## src/rtl/mem_arbiter_pkg.sv

```systemverilog
// Shared types and default sizing for the two-requester memory arbiter.
package mem_arbiter_pkg;
  localparam int DEF_DWIDTH  = 32;
  localparam int DEF_AWIDTH  = 16;
  localparam int DEF_TIMEOUT = 16;

  typedef enum logic [1:0] {IDLE, ISSUE, RESP} arb_state_e;
endpackage

```

## src/rtl/rr_pick2.sv

```systemverilog
// Two-way round-robin pick: the pointer breaks ties, a lone requester always wins.
module rr_pick2 (
  input  logic [1:0] valid,
  input  logic       ptr,
  output logic       gnt,
  output logic       any
);
  assign any = |valid;
  assign gnt = (&valid) ? ptr : valid[1];
endmodule

```

## src/rtl/mem_arbiter.sv

```systemverilog
// Arbitrates two requesters onto one memory-controller port with a timeout abort
// and a four-phase Ready/Valid handshake back to the winning requester.
module mem_arbiter
  import mem_arbiter_pkg::*;
#(
  parameter int DWIDTH  = DEF_DWIDTH,
  parameter int AWIDTH  = DEF_AWIDTH,
  parameter int TIMEOUT = DEF_TIMEOUT
) (
  input  logic              clk,
  input  logic              rst_n,
  input  logic [1:0]        Valid,
  input  logic [1:0]        RW,
  input  logic [AWIDTH-1:0] Addr0,
  input  logic [AWIDTH-1:0] Addr1,
  input  logic [DWIDTH-1:0] WData0,
  input  logic [DWIDTH-1:0] WData1,
  output logic [1:0]        Ready,
  output logic [DWIDTH-1:0] RData,
  output logic [1:0]        Err,
  output logic              mValid,
  output logic              mRW,
  output logic [AWIDTH-1:0] mAddr,
  output logic [DWIDTH-1:0] mWData,
  input  logic              mReady,
  input  logic [DWIDTH-1:0] mRData
);
  localparam int CW = $clog2(TIMEOUT + 1);
  localparam logic [CW-1:0] TO_LAST = CW'(TIMEOUT - 1);
  localparam logic [CW-1:0] TO_SAT  = CW'(TIMEOUT);

  arb_state_e    state, state_nxt;
  logic          ptr, g, err_q;
  logic          pick, any;
  logic [CW-1:0] cnt;

  rr_pick2 u_pick (.valid(Valid), .ptr(ptr), .gnt(pick), .any(any));

  always_ff @(posedge clk or negedge rst_n) begin
    if (!rst_n) state <= IDLE;
    else        state <= state_nxt;
  end

  always_comb begin
    state_nxt = state;
    unique case (state)
      IDLE:    if (any && !mReady) state_nxt = ISSUE;
      ISSUE:   if (mReady || cnt == TO_LAST) state_nxt = RESP;
      RESP:    if (!Valid[g]) state_nxt = IDLE;
      default: state_nxt = IDLE;
    endcase
  end

  always_ff @(posedge clk or negedge rst_n) begin
    if (!rst_n) begin
      ptr    <= 1'b0;
      g      <= 1'b0;
      err_q  <= 1'b0;
      cnt    <= '0;
      mRW    <= 1'b1;
      mAddr  <= '0;
      mWData <= '0;
      RData  <= '0;
    end else begin
      unique case (state)
        IDLE: if (any && !mReady) begin
          g      <= pick;
          mRW    <= RW[pick];
          mAddr  <= pick ? Addr1 : Addr0;
          mWData <= pick ? WData1 : WData0;
          cnt    <= '0;
          err_q  <= 1'b0;
          RData  <= '0;
        end
        ISSUE: begin
          if (mReady) begin
            RData <= mRW ? mRData : '0;
          end else if (cnt == TO_LAST) begin
            err_q <= 1'b1;
            RData <= '0;
          end
          if (cnt != TO_SAT) cnt <= cnt + 1'b1;
        end
        // Point at the other requester so a pending peer is never skipped twice.
        RESP: if (!Valid[g]) ptr <= ~g;
        default: ;
      endcase
    end
  end

  assign mValid = (state == ISSUE);
  assign Ready  = (state == RESP) ? (g ? 2'b10 : 2'b01) : 2'b00;
  assign Err    = (state == RESP && err_q) ? (g ? 2'b10 : 2'b01) : 2'b00;
endmodule

```

## config.mk

```make
export PLATFORM = ihp-sg13g2
export DESIGN_NAME = mem_arbiter
export DESIGN_NICKNAME = d
export VERILOG_FILES = /design/src/rtl/mem_arbiter_pkg.sv /design/src/rtl/rr_pick2.sv /design/src/rtl/mem_arbiter.sv
export SDC_FILE = /design/constraint.sdc
export NUM_CORES = 1
export LEC_CHECK = 0
export ABC_AREA = 1
export BUFFER_PORTS_ARGS = -buffer_cell sg13g2_buf_2
export CORE_MARGIN = 18
export CORE_UTILIZATION = 36
export DETAILED_ROUTE_END_ITERATION = 6
export PLACE_DENSITY = 0.62
export SYNTH_ARGS = -nofsm -noshare
export SYNTH_HDL_FRONTEND = slang
export SYNTH_SLANG_ARGS = --single-unit
```

## constraint.sdc

```tcl
create_clock -name clk -period 1.28 [get_ports clk]
set_input_delay 0.064 -clock clk [delete_from_list [all_inputs] [get_ports clk]]
set_output_delay 0.064 -clock clk [all_outputs]
set_load 0.01 [all_outputs]
```

==> results of run 1 <==
-- per-layer routing --
metal | up-vias | part of all wire
Metal4 | 2 | 0.027
Metal5 | - | 0
Metal3 | 113 | 0.44
Metal2 | 2078 | 0.53
Metal1 | 2417 | -
-- layout by cell type (no fill, tap or decap) --
master           n
buf_1           42
nor2_2           1
dfrbpq_1        91
nand2b_1         4
inv_2            2
nor2b_2          1
nor3_1           5
o21ai_1        103
nor2b_1          1
nand2_2         92
nor2_1          56
buf_8            7
nand2_1         73
xnor2_1          1
nor3_2           1
buf_16          16
a21oi_1          4
dlygate4sd3_1  108
a21o_1           1
inv_4            1
buf_2          236
nand3_1          6
buf_4            8
inv_1           16
-- registers in the layout, indices dropped and copies added, names as in the netlist --
signal and count:
RData 32, mWData 32, mAddr 16, cnt 5
state 2, err_q 1, g 1, mRW 1
ptr 1
-- stage by stage --
step | setup slack [ps] | utilization | area, µm²
finish | 129.9 | 0.5903 | 12910
global route | 4.447 | 0.5903 | 12910
CTS | 121.7 | 0.5888 | 12880
detailed placement | 118.1 | 0.4742 | 10370
global placement | 180.7 | 0.4742 | 10370
floorplan | 305.3 | - | 7994
-- power groups by stage --
| stage | clock, W | combinational (W) | sequential, W |
|---|---|---|---|
| after floorplan | 0 | 0.00134 | 0.00595 |
| after global placement | 0 | 0.00291 | 0.00585 |
| after detailed placement | 0 | 0.00298 | 0.00583 |
| after CTS | 0.00281 | 0.00316 | 0.00582 |
| after global routing | 0.00288 | 0.00348 | 0.00591 |
| final | 0.00274 | 0.00317 | 0.00581 |
-- cell type report --
cell class                 count  area share
multi-input combinational    349      0.2418
timing repair buffer         400      0.3461
clock buffer                  17     0.05805
clock inverter                 5    0.002109
inverter                      14    0.006607
sequential                    91      0.3454
-- timing repair --
item | 4_1_cts | 5_1_grt
setup buffers | 0 | 0
hold endpoints to repair | 80 | 2
hold buffers | 106 | 2
-- worst max path at each step --
stage | start | end | cells past startpoint | slack, ps
after floorplan | state[0]$_DFFE_PN0P_ | RData[0]$_DFFE_PN0P_ | 7 | 310
after global placement | Valid[1] | mWData[18]$_DFFE_PN0P_ | 10 | 180
after detailed placement | cnt[0]$_DFFE_PN0P_ | RData[21]$_DFFE_PN0P_ | 8 | 120
after CTS | cnt[0]$_DFFE_PN0P_ | RData[21]$_DFFE_PN0P_ | 8 | 120
after global routing | cnt[0]$_DFFE_PN0P_ | RData[26]$_DFFE_PN0P_ | 8 | 4
final | cnt[0]$_DFFE_PN0P_ | RData[21]$_DFFE_PN0P_ | 8 | 130
-- cells by family (layout without fill, tap and decap cells) --
| logic type | after synthesis | count (layout) | synth area share |
|---|---|---|---|
| AO/OA/AOI/OAI | 108 | 108 | 0.1230 |
| AND/OR/NAND/NOR | 240 | 240 | 0.2655 |
| XOR/XNOR | 1 | 1 | 0.001816 |
| flip-flops | 91 | 91 | 0.5576 |
| buffers and inverters | 42 | 436 | 0.05197 |
-- critical path: cells and delay by family (launching register included) --
family	cells	cell delay [ps]
buffers and inverters	1	190
flip-flops	1	210
AND/OR/NAND/NOR	7	640
==> impl_results.md, run 1 <==
- Post-route setup TNS: 0 ps
- Metal4 usage: 0.004476
- Critical path type: reg -> reg
- Post-Synthesis Cells: a little under 500
- CP startpoint kind: flop
- WL Metal4: 607 µm
- Reg clk slew, reported paths: 30 ps
- Total wire length: 22.85 mm
- Fmax: 869.5 MHz
- Hold Slack: 14.20 ps
- H-Tree Depth: 4
- Tcrit/Tclk final: 0.8985
- Sequential share of power: 0.496
- Metal3 wire length: 10.09 mm
- Clock network fraction of design power: 0.234
- Slew HR: 0.8919
- Crit-path max FO: 6
- CTS tree: done
- Grt ovf: 0
- Synthesized area: 7994 µm²
- Critical Path RT: between 1000 and 1500 ps
- PwrDens: 908.5 nW/µm²
- Hold Path Class: in -> reg
- DR DRC count: 0
- Yosys reg bits: 91
- Slowest cell on crit path: dfrbpq_1
- Post-route insts no fill: 876
- Hold Vio Cnt, Final: 0
- DP Wirelength: 17.01 mm
- Sw Ratio: 0.2550
- Crit. End Element: flop
- Final setup skew: approximately 1.8 ps
- Area of the multi-input gates: 3121 µm²
- Die Ht: 185.0 µm
- Top_reg_cell synth: dfrbpq_1
- Post-CTS Resized: 0
- Clock latency on the worst-skew pair: 290 ps
- NumNets Final: about 1k
- Vias per inst: 5.263
- Ratio of cells with drive above 1 in the final layout: 0.4167
- Cts bufs inserted: 17
- Metal2 usage: 0.2184
- VDD IR max: 20.11 mV
- Metal3 Usage GRT: 0.1381
- Max-fanout violation count: 1
- Sequential share of the synthesized area: 0.5576
- Largest cells by area after synthesis: dfrbpq_1 (56%), nand2_2 (13%), o21ai_1 (12%)
- R2r worst-path depth: 8
- Largest net degree at the start of global routing: 17
- Deepest clock path buffer count: 2
- Count leader, synth: o21ai_1
- DP Cell Count: 746
- Syn avg cell area: 16.59 µm²
- Die W: 185.0 µm
- Max_cap viols: 0
- Initial Util: 0.3656
- CTS root buf: buf_8
- Detailed-route via count: 4610
- Tightest Pin Transition: roughly 270 ps
- RSZ-0062 raised after global routing: no
- R2r endpoint: RData[21]$_DFFE_PN0P_
- Yosys top cell by area: dfrbpq_1
- FF+latch area: 4458 µm²
- Core footprint: about 22000 µm²
- Critical Path Max Stage Delay: 210 ps
- Endpoints failing setup: 0
- Leakage: 687.3 nW
- Total power after layout: 0.01173 W
- Gpl congestion: 0.6108
- Worst Hold Launch: WData0[17]
- Diode count: 0
- # fillers: 1116
- RR Startpoint: cnt[0]$_DFFE_PN0P_
- Layout area overhead: 61.46%
- Wire per inst: 26.08 µm
- Most frequent CP cell: nand2_2
- Die area: 34230 µm²
- Min Clock Period, post-route: 1150 ps
- Status: finished, violations left
- Pint: 0.008736 W
- Top Usage Layer GRT: Metal2
- Net Count, Synth: between 600 and 700
- Crit-path cells: nand2_2 > nor2b_2 > nand3_1 > nand3_1 > nand2_2 > buf_1 > nand2_2 > nand2_2
- Metal2 wire length: 12.15 mm
- Ys Warns: 1
- Failing checks: fanout limit
- Switching power total: approximately 0.0030 W
- Hold Path End: mWData[17]$_DFFE_PN0P_
- Commonest cells in the netlist: o21ai_1 (103), nand2_2 (92), dfrbpq_1 (91)
- Share of the synthesized area in the top cell type: 0.5576
- Row cnt: 39
- Initial antenna violation count: 0
- First-pass GRT wire length: 34.06 mm
- Starting DRC count in detailed routing: just under 300
- Post-route ant nets: 0
- Hold path depth: 3
- Post-synth cell types: 22
- Tot GR Track Use: 0.08791
- Tap Count: 0
- Reg2reg setup slack: 130 ps
- Max-slew violation count: 0
- Logic pwr share: 0.270
- Crit path DAT: around 1300 ps
- Vias in the first global route: 4835
- Clk sinks: 91
- Num ports: 221
- Pre-antenna DRT Iters: 4
- I/O Buffers: 220
No activity file was read; power rests on OpenSTA's default activity.
==> run 2: changes to the inputs <==
Clock period 1.28 ns to 1.4 ns, I/O delays scaled along.
==> run 2 against run 1 <==
Total power shrank 8.5%. Critical path depth grew 2. Setup slack gained 1.6 ps. Combinational power shrank 9.1%. Via count grew 2.3%. Largest cell class is now flip-flops and latches. Sequential power shrank 8.1%. Register-to-register slack gained 60 ps. Critical endpoint is now mAddr[3]$_DFFE_PN0P_. Worst hold slack lost 7.3 ps. Global-route usage is essentially flat. The flow still finishes with violations (fanout limit). Clock skew grew 9.9 ps. Largest power group unchanged. Die area is the same.
==> impl_results.md, run 2 (synthesis results as in run 1) <==
- Crit-path max FO: 8
- Fmax: roughly 790 MHz
- Starting DRC count in detailed routing: roughly 300
- Die W: 185.0 µm
- Hold Path End: mWData[17]$_DFFE_PN0P_
- Die Ht: about 190 µm
- Largest net degree at the start of global routing: 17
- VDD IR max: 9.273 mV
- Endpoints failing setup: 0
- Crit. End Element: flop
- Post-route insts no fill: 869
- Die area: approximately 34000 µm²
- Diode count: 0
- R2r endpoint: mAddr[3]$_DFFE_PN0P_
- Row cnt: 39
- Commonest non-fill, non-tap cells in the layout: buf_2 (231), dlygate4sd3_1 (107), o21ai_1 (103), nand2_2 (92), dfrbpq_1 (91)
- Tightest Pin Transition: 300.6 ps
- Grt ovf: 0
- CTS tree: done
- Final setup skew: 11.69 ps
- Slowest cell on crit path: dlygate4sd3_1
- Final Instance Area: 12810 µm²
- Initial antenna violation count: 0
- DP Area: approximately 10000 µm²
- DP Wirelength: between 15 and 20 mm
- Cts bufs inserted: 17
- Critical Path Max Stage Delay: 340 ps
- Deepest clock path buffer count: 2
- Pre-antenna DRT Iters: 4
- Area of the multi-input gates: 3121 µm²
- RR Startpoint: state[1]$_DFFE_PN0P_
- Post-route setup TNS: 0 ps
- Max_cap viols: 0
- Total power after layout: between 0.01 and 0.015 W
- Max-slew violation count: 0
- H-Tree Depth: 4
- Gpl congestion: approximately 0.63
- Critical Path RT: 1570 ps
- Core footprint: 21870 µm²
- Failing checks: fanout limit
- Tot GR Track Use: 0.08774
- Slew HR: 0.8801
- Vias in the first global route: approximately 4.8k
- DP Cell Count: 740
- Critical path type: in -> reg
- Status: finished, violations left
- Hold Path Class: in -> reg
- Hold path depth: 3
- Vias per inst: ~5.4
- Num ports: approximately 220
- # fillers: 1090
- DR DRC count: 0
- Hold Vio Cnt, Final: 0
- Post-route ant nets: 0
- Post-CTS Setup Inserts: 0
- Layout area overhead: 60.21%
- Worst Hold Launch: WData1[17]
- Total wire length: 23.20 mm
- Crit-path cells: dlygate4sd3_1 > buf_2 > inv_1 > a21oi_1 > nor2b_1 > inv_2 > buf_4 > buf_1 > nand2_1 > o21ai_1
- Final Core Density: 0.5858
- Crit path DAT: roughly 1400 ps
- Max-fanout violation count: 1
- Initial Util: 0.3656
- Min Clock Period, post-route: 1268 ps
- Ratio of cells with drive above 1 in the final layout: 0.4108
- Leakage: 694.0 nW
- Most common cell after layout, fill and taps aside: buf_2
- R2r worst-path depth: 7
- RSZ-0062 raised after global routing: no
- CTS root buf: buf_8
- Detailed-route via count: 4714
- FF+latch area: 4458 µm²
- Reg2reg setup slack: 190 ps
- I/O Buffers: 220
- Tcrit/Tclk final: 0.9061
- Reg clk slew, reported paths: about 30 ps
- NumNets Final: 1001
- CP startpoint kind: input port
- Wire per inst: 26.70 µm
- Clk sinks: 91
- Top Registers: RData: 32 flops, mWData: 32 flops, mAddr: 16 flops
- Clock latency on the worst-skew pair: 300 ps
- Tap Count: 0
- PwrDens: about 840 nW/µm²
- First-pass GRT wire length: approximately 34 mm
[run 2: changes by cell type in the layout (fill, tap and decap cells not counted), sizes merged]
cell,change
dlygate4sd3,-1
buf,-6
[run 2: through the flow]
stage | setup WS [ps] | hold slack, ps
floorplan | 425.3 | 167.0
global placement | 255.0 | 240.3
detailed placement | 169.8 | 243.5
CTS | 163.3 | 0.1999
global route | 18.60 | 2.309
finish | 131.5 | 6.883
[run 2: timing repair]
item                                   CTS  global route
hold buffers                            95            12
endpoints found under the hold margin   80            12
resized for setup                        0             0
[run 2: metal layers]
| metal | vias to the layer above | routed length [µm] | part of all wire | GRT usage |
|---|---|---|---|---|
| Metal1 | 2401 | - | - | - |
| Metal2 | 2177 | 12130 | 0.52 | 0.2175 |
| Metal3 | 134 | 10300 | 0.44 | 0.1403 |
| Metal4 | 2 | 761 | 0.033 | 0.001711 |
| Metal5 | - | 10 | 0.00043 | 0 |
[run 2: cell type report]
type	instances	area share
clock buffers	17	0.05851
repair buffers	393	0.3410
flip-flops and latches	91	0.3481
inverters	14	0.006658
clock inverters	5	0.002125
multi-input cells	349	0.2437
[run 2: report_power, final]
part | switching (W) | internal [W]
clock network | 0.000787 | 0.00172
logic | 0.00155 | 0.00134
registers | 0.000417 | 0.00492
total | 0.00275 | 0.00798
[run 2: critical path, delay by kind of cell]
family | cells | cell delay, ps
AND/OR/NAND/NOR | 2 | 340
buffers and inverters | 6 | 880
AO/OA/AOI/OAI | 2 | 140
[run 2: how the worst max path moves through the flow]
stage	start	to	slack (ps)	depth (start not counted)
after global placement	Valid[1]	mAddr[5]$_DFFE_PN0P_	250	9
after detailed placement	Valid[1]	mAddr[3]$_DFFE_PN0P_	170	9
after CTS	state[1]$_DFFE_PN0P_	mAddr[3]$_DFFE_PN0P_	160	7
after floorplan	state[0]$_DFFE_PN0P_	RData[0]$_DFFE_PN0P_	430	7
after global routing	Valid[0]	mAddr[5]$_DFFE_PN0P_	20	10
final	Valid[0]	mAddr[3]$_DFFE_PN0P_	130	10
==> run 3: changes to the inputs <==
Settings changed: BUFFER_PORTS_ARGS -buffer_cell sg13g2_buf_2 to unset, CELL_PAD_IN_SITES_DETAIL_PLACEMENT set to 2, CELL_PAD_IN_SITES_GLOBAL_PLACEMENT set to 2, DONT_BUFFER_PORTS set to 1, PLACE_DENSITY 0.62 to 0.77.
==> run 3 against run 2 <==
Clock power increased by 2%. Register-to-register slack got worse by 100 ps. The run ends with hold timing, fanout limit unresolved. Setup slack lost 43 ps. Total power down 4.3%. Clock skew is 7.5 ps lower. Fmax is 3.3% lower. Clock-buffer cell count did not move. Core utilization is 7.9 points lower. Sequential share of layout area is 5.4 points higher. Via count decreased by 13%. Worst hold slack lost 120 ps. Global-route usage up 0.74 points.
==> impl_results.md, run 3 (synthesis results as in run 1) <==
- Post-route ant nets: 0
- Metal2 wire length: 14.73 mm
- VDD IR max: 7.387 mV
- Commonest non-fill, non-tap cells in the layout: dlygate4sd3_1 (133), o21ai_1 (103), nand2_2 (92), dfrbpq_1 (91), nand2_1 (73)
- Gpl congestion: 0.5907
- Status: finished, violations left
- Reg2reg setup slack: 90 ps
- Slowest cell on crit path: dlygate4sd3_1
- R2r endpoint: mAddr[9]$_DFFE_PN0P_
- WL Metal4: just under 800 µm
- Vias per inst: 6.200
- First-pass GRT wire length: between 30 and 40 mm
- Die area: 34230 µm²
- Hold Vio Cnt, Final: 91
- Hold Path Class: in -> async
- Final setup skew: ~4.2 ps
- Wire per inst: 39.85 µm
- NumNets Final: 791
- DP Wirelength: 16.38 mm
- Hold Slack: -114.5 ps
- Top Registers: RData: 32 flops, mWData: 32 flops, mAddr: 16 flops
- Critical Path Source: state[1]$_DFFE_PN0P_
- Total wire length: 26.26 mm
- Fmax: 762.3 MHz
- Largest net degree at the start of global routing: 92
- Tcrit/Tclk final: 0.9371
- Layout area overhead: 38.65%
- Most frequent CP cell: o21ai_1
- Top sig layer: Metal4
- Pre-antenna DRT Iters: 4
- Die W: 185.0 µm
- CTS tree: done
- Crit-path cells: nand2b_1 > nor2b_2 > buf_8 > buf_2 > o21ai_1 > o21ai_1 > dlygate4sd3_1
- Metal3 wire length: 10.74 mm
- PwrDens: 926.7 nW/µm²
- Critical Path RT: between 1500 and 2000 ps
- Crit-path max FO: 8
- Cts bufs inserted: 17
- DP Area: 8101 µm²
- Failing checks: hold timing, fanout limit
- Reg clk slew, reported paths: 30 ps
- H-Tree Depth: 4
- Die Ht: 185.0 µm
- Num ports: 221
- Slew HR: 0.9000
- Max_cap viols: 0
- Min Clock Period, post-route: ~1300 ps
- DR DRC count: 0
- Grt ovf: 0
- Worst setup path end: mAddr[9]$_DFFE_PN0P_
- Max-slew violation count: 0
- Tot GR Track Use: 0.09516
- Tightest Pin Transition: 250.8 ps
- Leakage: roughly 760 nW
- Final WS setup: 88.10 ps
- Detailed-route via count: ~4.1k
- Final Instance Area: about 11000 µm²
- Initial antenna violation count: 0
- Crit path DAT: 1480 ps
- Ratio of cells with drive above 1 in the final layout: 0.2064
- RR Startpoint: state[1]$_DFFE_PN0P_
- Initial Util: 0.3656
- Starting DRC count in detailed routing: 248
- # fillers: 1318
- Deepest clock path buffer count: 2
- Dpl ws: 108.4 ps
- Clock latency on the worst-skew pair: 290 ps
- Tap Count: 0
- Diode count: 0
- Row cnt: 39
- Endpoints failing setup: 0
- Core footprint: 21870 µm²
- CTS root buf: buf_8
- Post-route setup TNS: 0 ps
- Max-fanout violation count: 1
- Clk sinks: between 90 and 100
- Critical Path Max Stage Delay: 380 ps
- CP startpoint kind: flop
- Most common cell after layout, fill and taps aside: dlygate4sd3_1
- Vias in the first global route: 4322
- R2r worst-path depth: 7
- Total power after layout: 0.01027 W
- I/O Buffers: 0
- Critical path type: reg -> reg
- Crit. End Element: flop
-- run 3: cell count changes in the layout (fill, tap and decap cells not counted) --
cell and change:
buf_1 -14, buf_2 -217, buf_4 -4, buf_8 -1, dlygate4sd3_1 +26, nor2b_1 -1, nor2b_2 +1
-- run 3: per-stage QoR --
stage               utilization  cells
floorplan                     -    482
global placement         0.3705    501
detailed placement       0.3705    501
CTS                      0.4844    628
global route             0.5069    659
finish                   0.5069    659
-- run 3: worst max-delay path, delay by kind of cell, from the launching register on --
kind,cells,cell delay [ps]
AOI/OAI and AO/OA,2,160
buffers and inverters,3,610
DFF,1,210
and+or+nand+nor,2,210
-- run 3: timing repair --
action	4_1_cts	5_1_grt
endpoints found under the hold margin	172	112
gates resized for setup	0	1
setup endpoints to repair	0	16
hold buffers	105	28
setup buffers	0	3
-- run 3: worst min path at each step --
stage / start / end / slack [ps] / cells after the start
after CTS: rst_n / mAddr[10]$_DFFE_PN0P_ / -100 / 0
after floorplan: rst_n / RData[0]$_DFFE_PN0P_ / 170 / 0
after global placement: mRData[24] / RData[24]$_DFFE_PN0P_ / 170 / 2
after global routing: rst_n / mAddr[10]$_DFFE_PN0P_ / -120 / 0
final: rst_n / mAddr[10]$_DFFE_PN0P_ / -110 / 0
after detailed placement: mRData[24] / RData[24]$_DFFE_PN0P_ / 170 / 2
-- run 3: area by class of cell --
class / count / area [µm²] / share of cell area
Timing Repair Buffer: 183 / 2640 / 0.2382
Sequential cell: 91 / 4458 / 0.4022
Clock inverter: 5 / 27.22 / 0.002455
Inverter: 14 / 85.28 / 0.007694
Multi-Input combinational cell: 349 / 3124 / 0.2819
Clock buffer: 17 / 749.3 / 0.06760
-- run 3: metal layers --
metal / vias up / track usage
Metal5: - / 0
Metal4: 0 / 0.004476
Metal3: 86 / 0.1434
Metal2: 2015 / 0.2446
Metal1: 1985 / -
-- run 3: report_power, final --
group	internal, W	switching (W)	total, W
clock	0.00172	0.000829	0.00255
sequential	0.00493	0.000800	0.00573
combinational	0.000827	0.00117	0.00199
total	0.00748	0.00280	0.0103
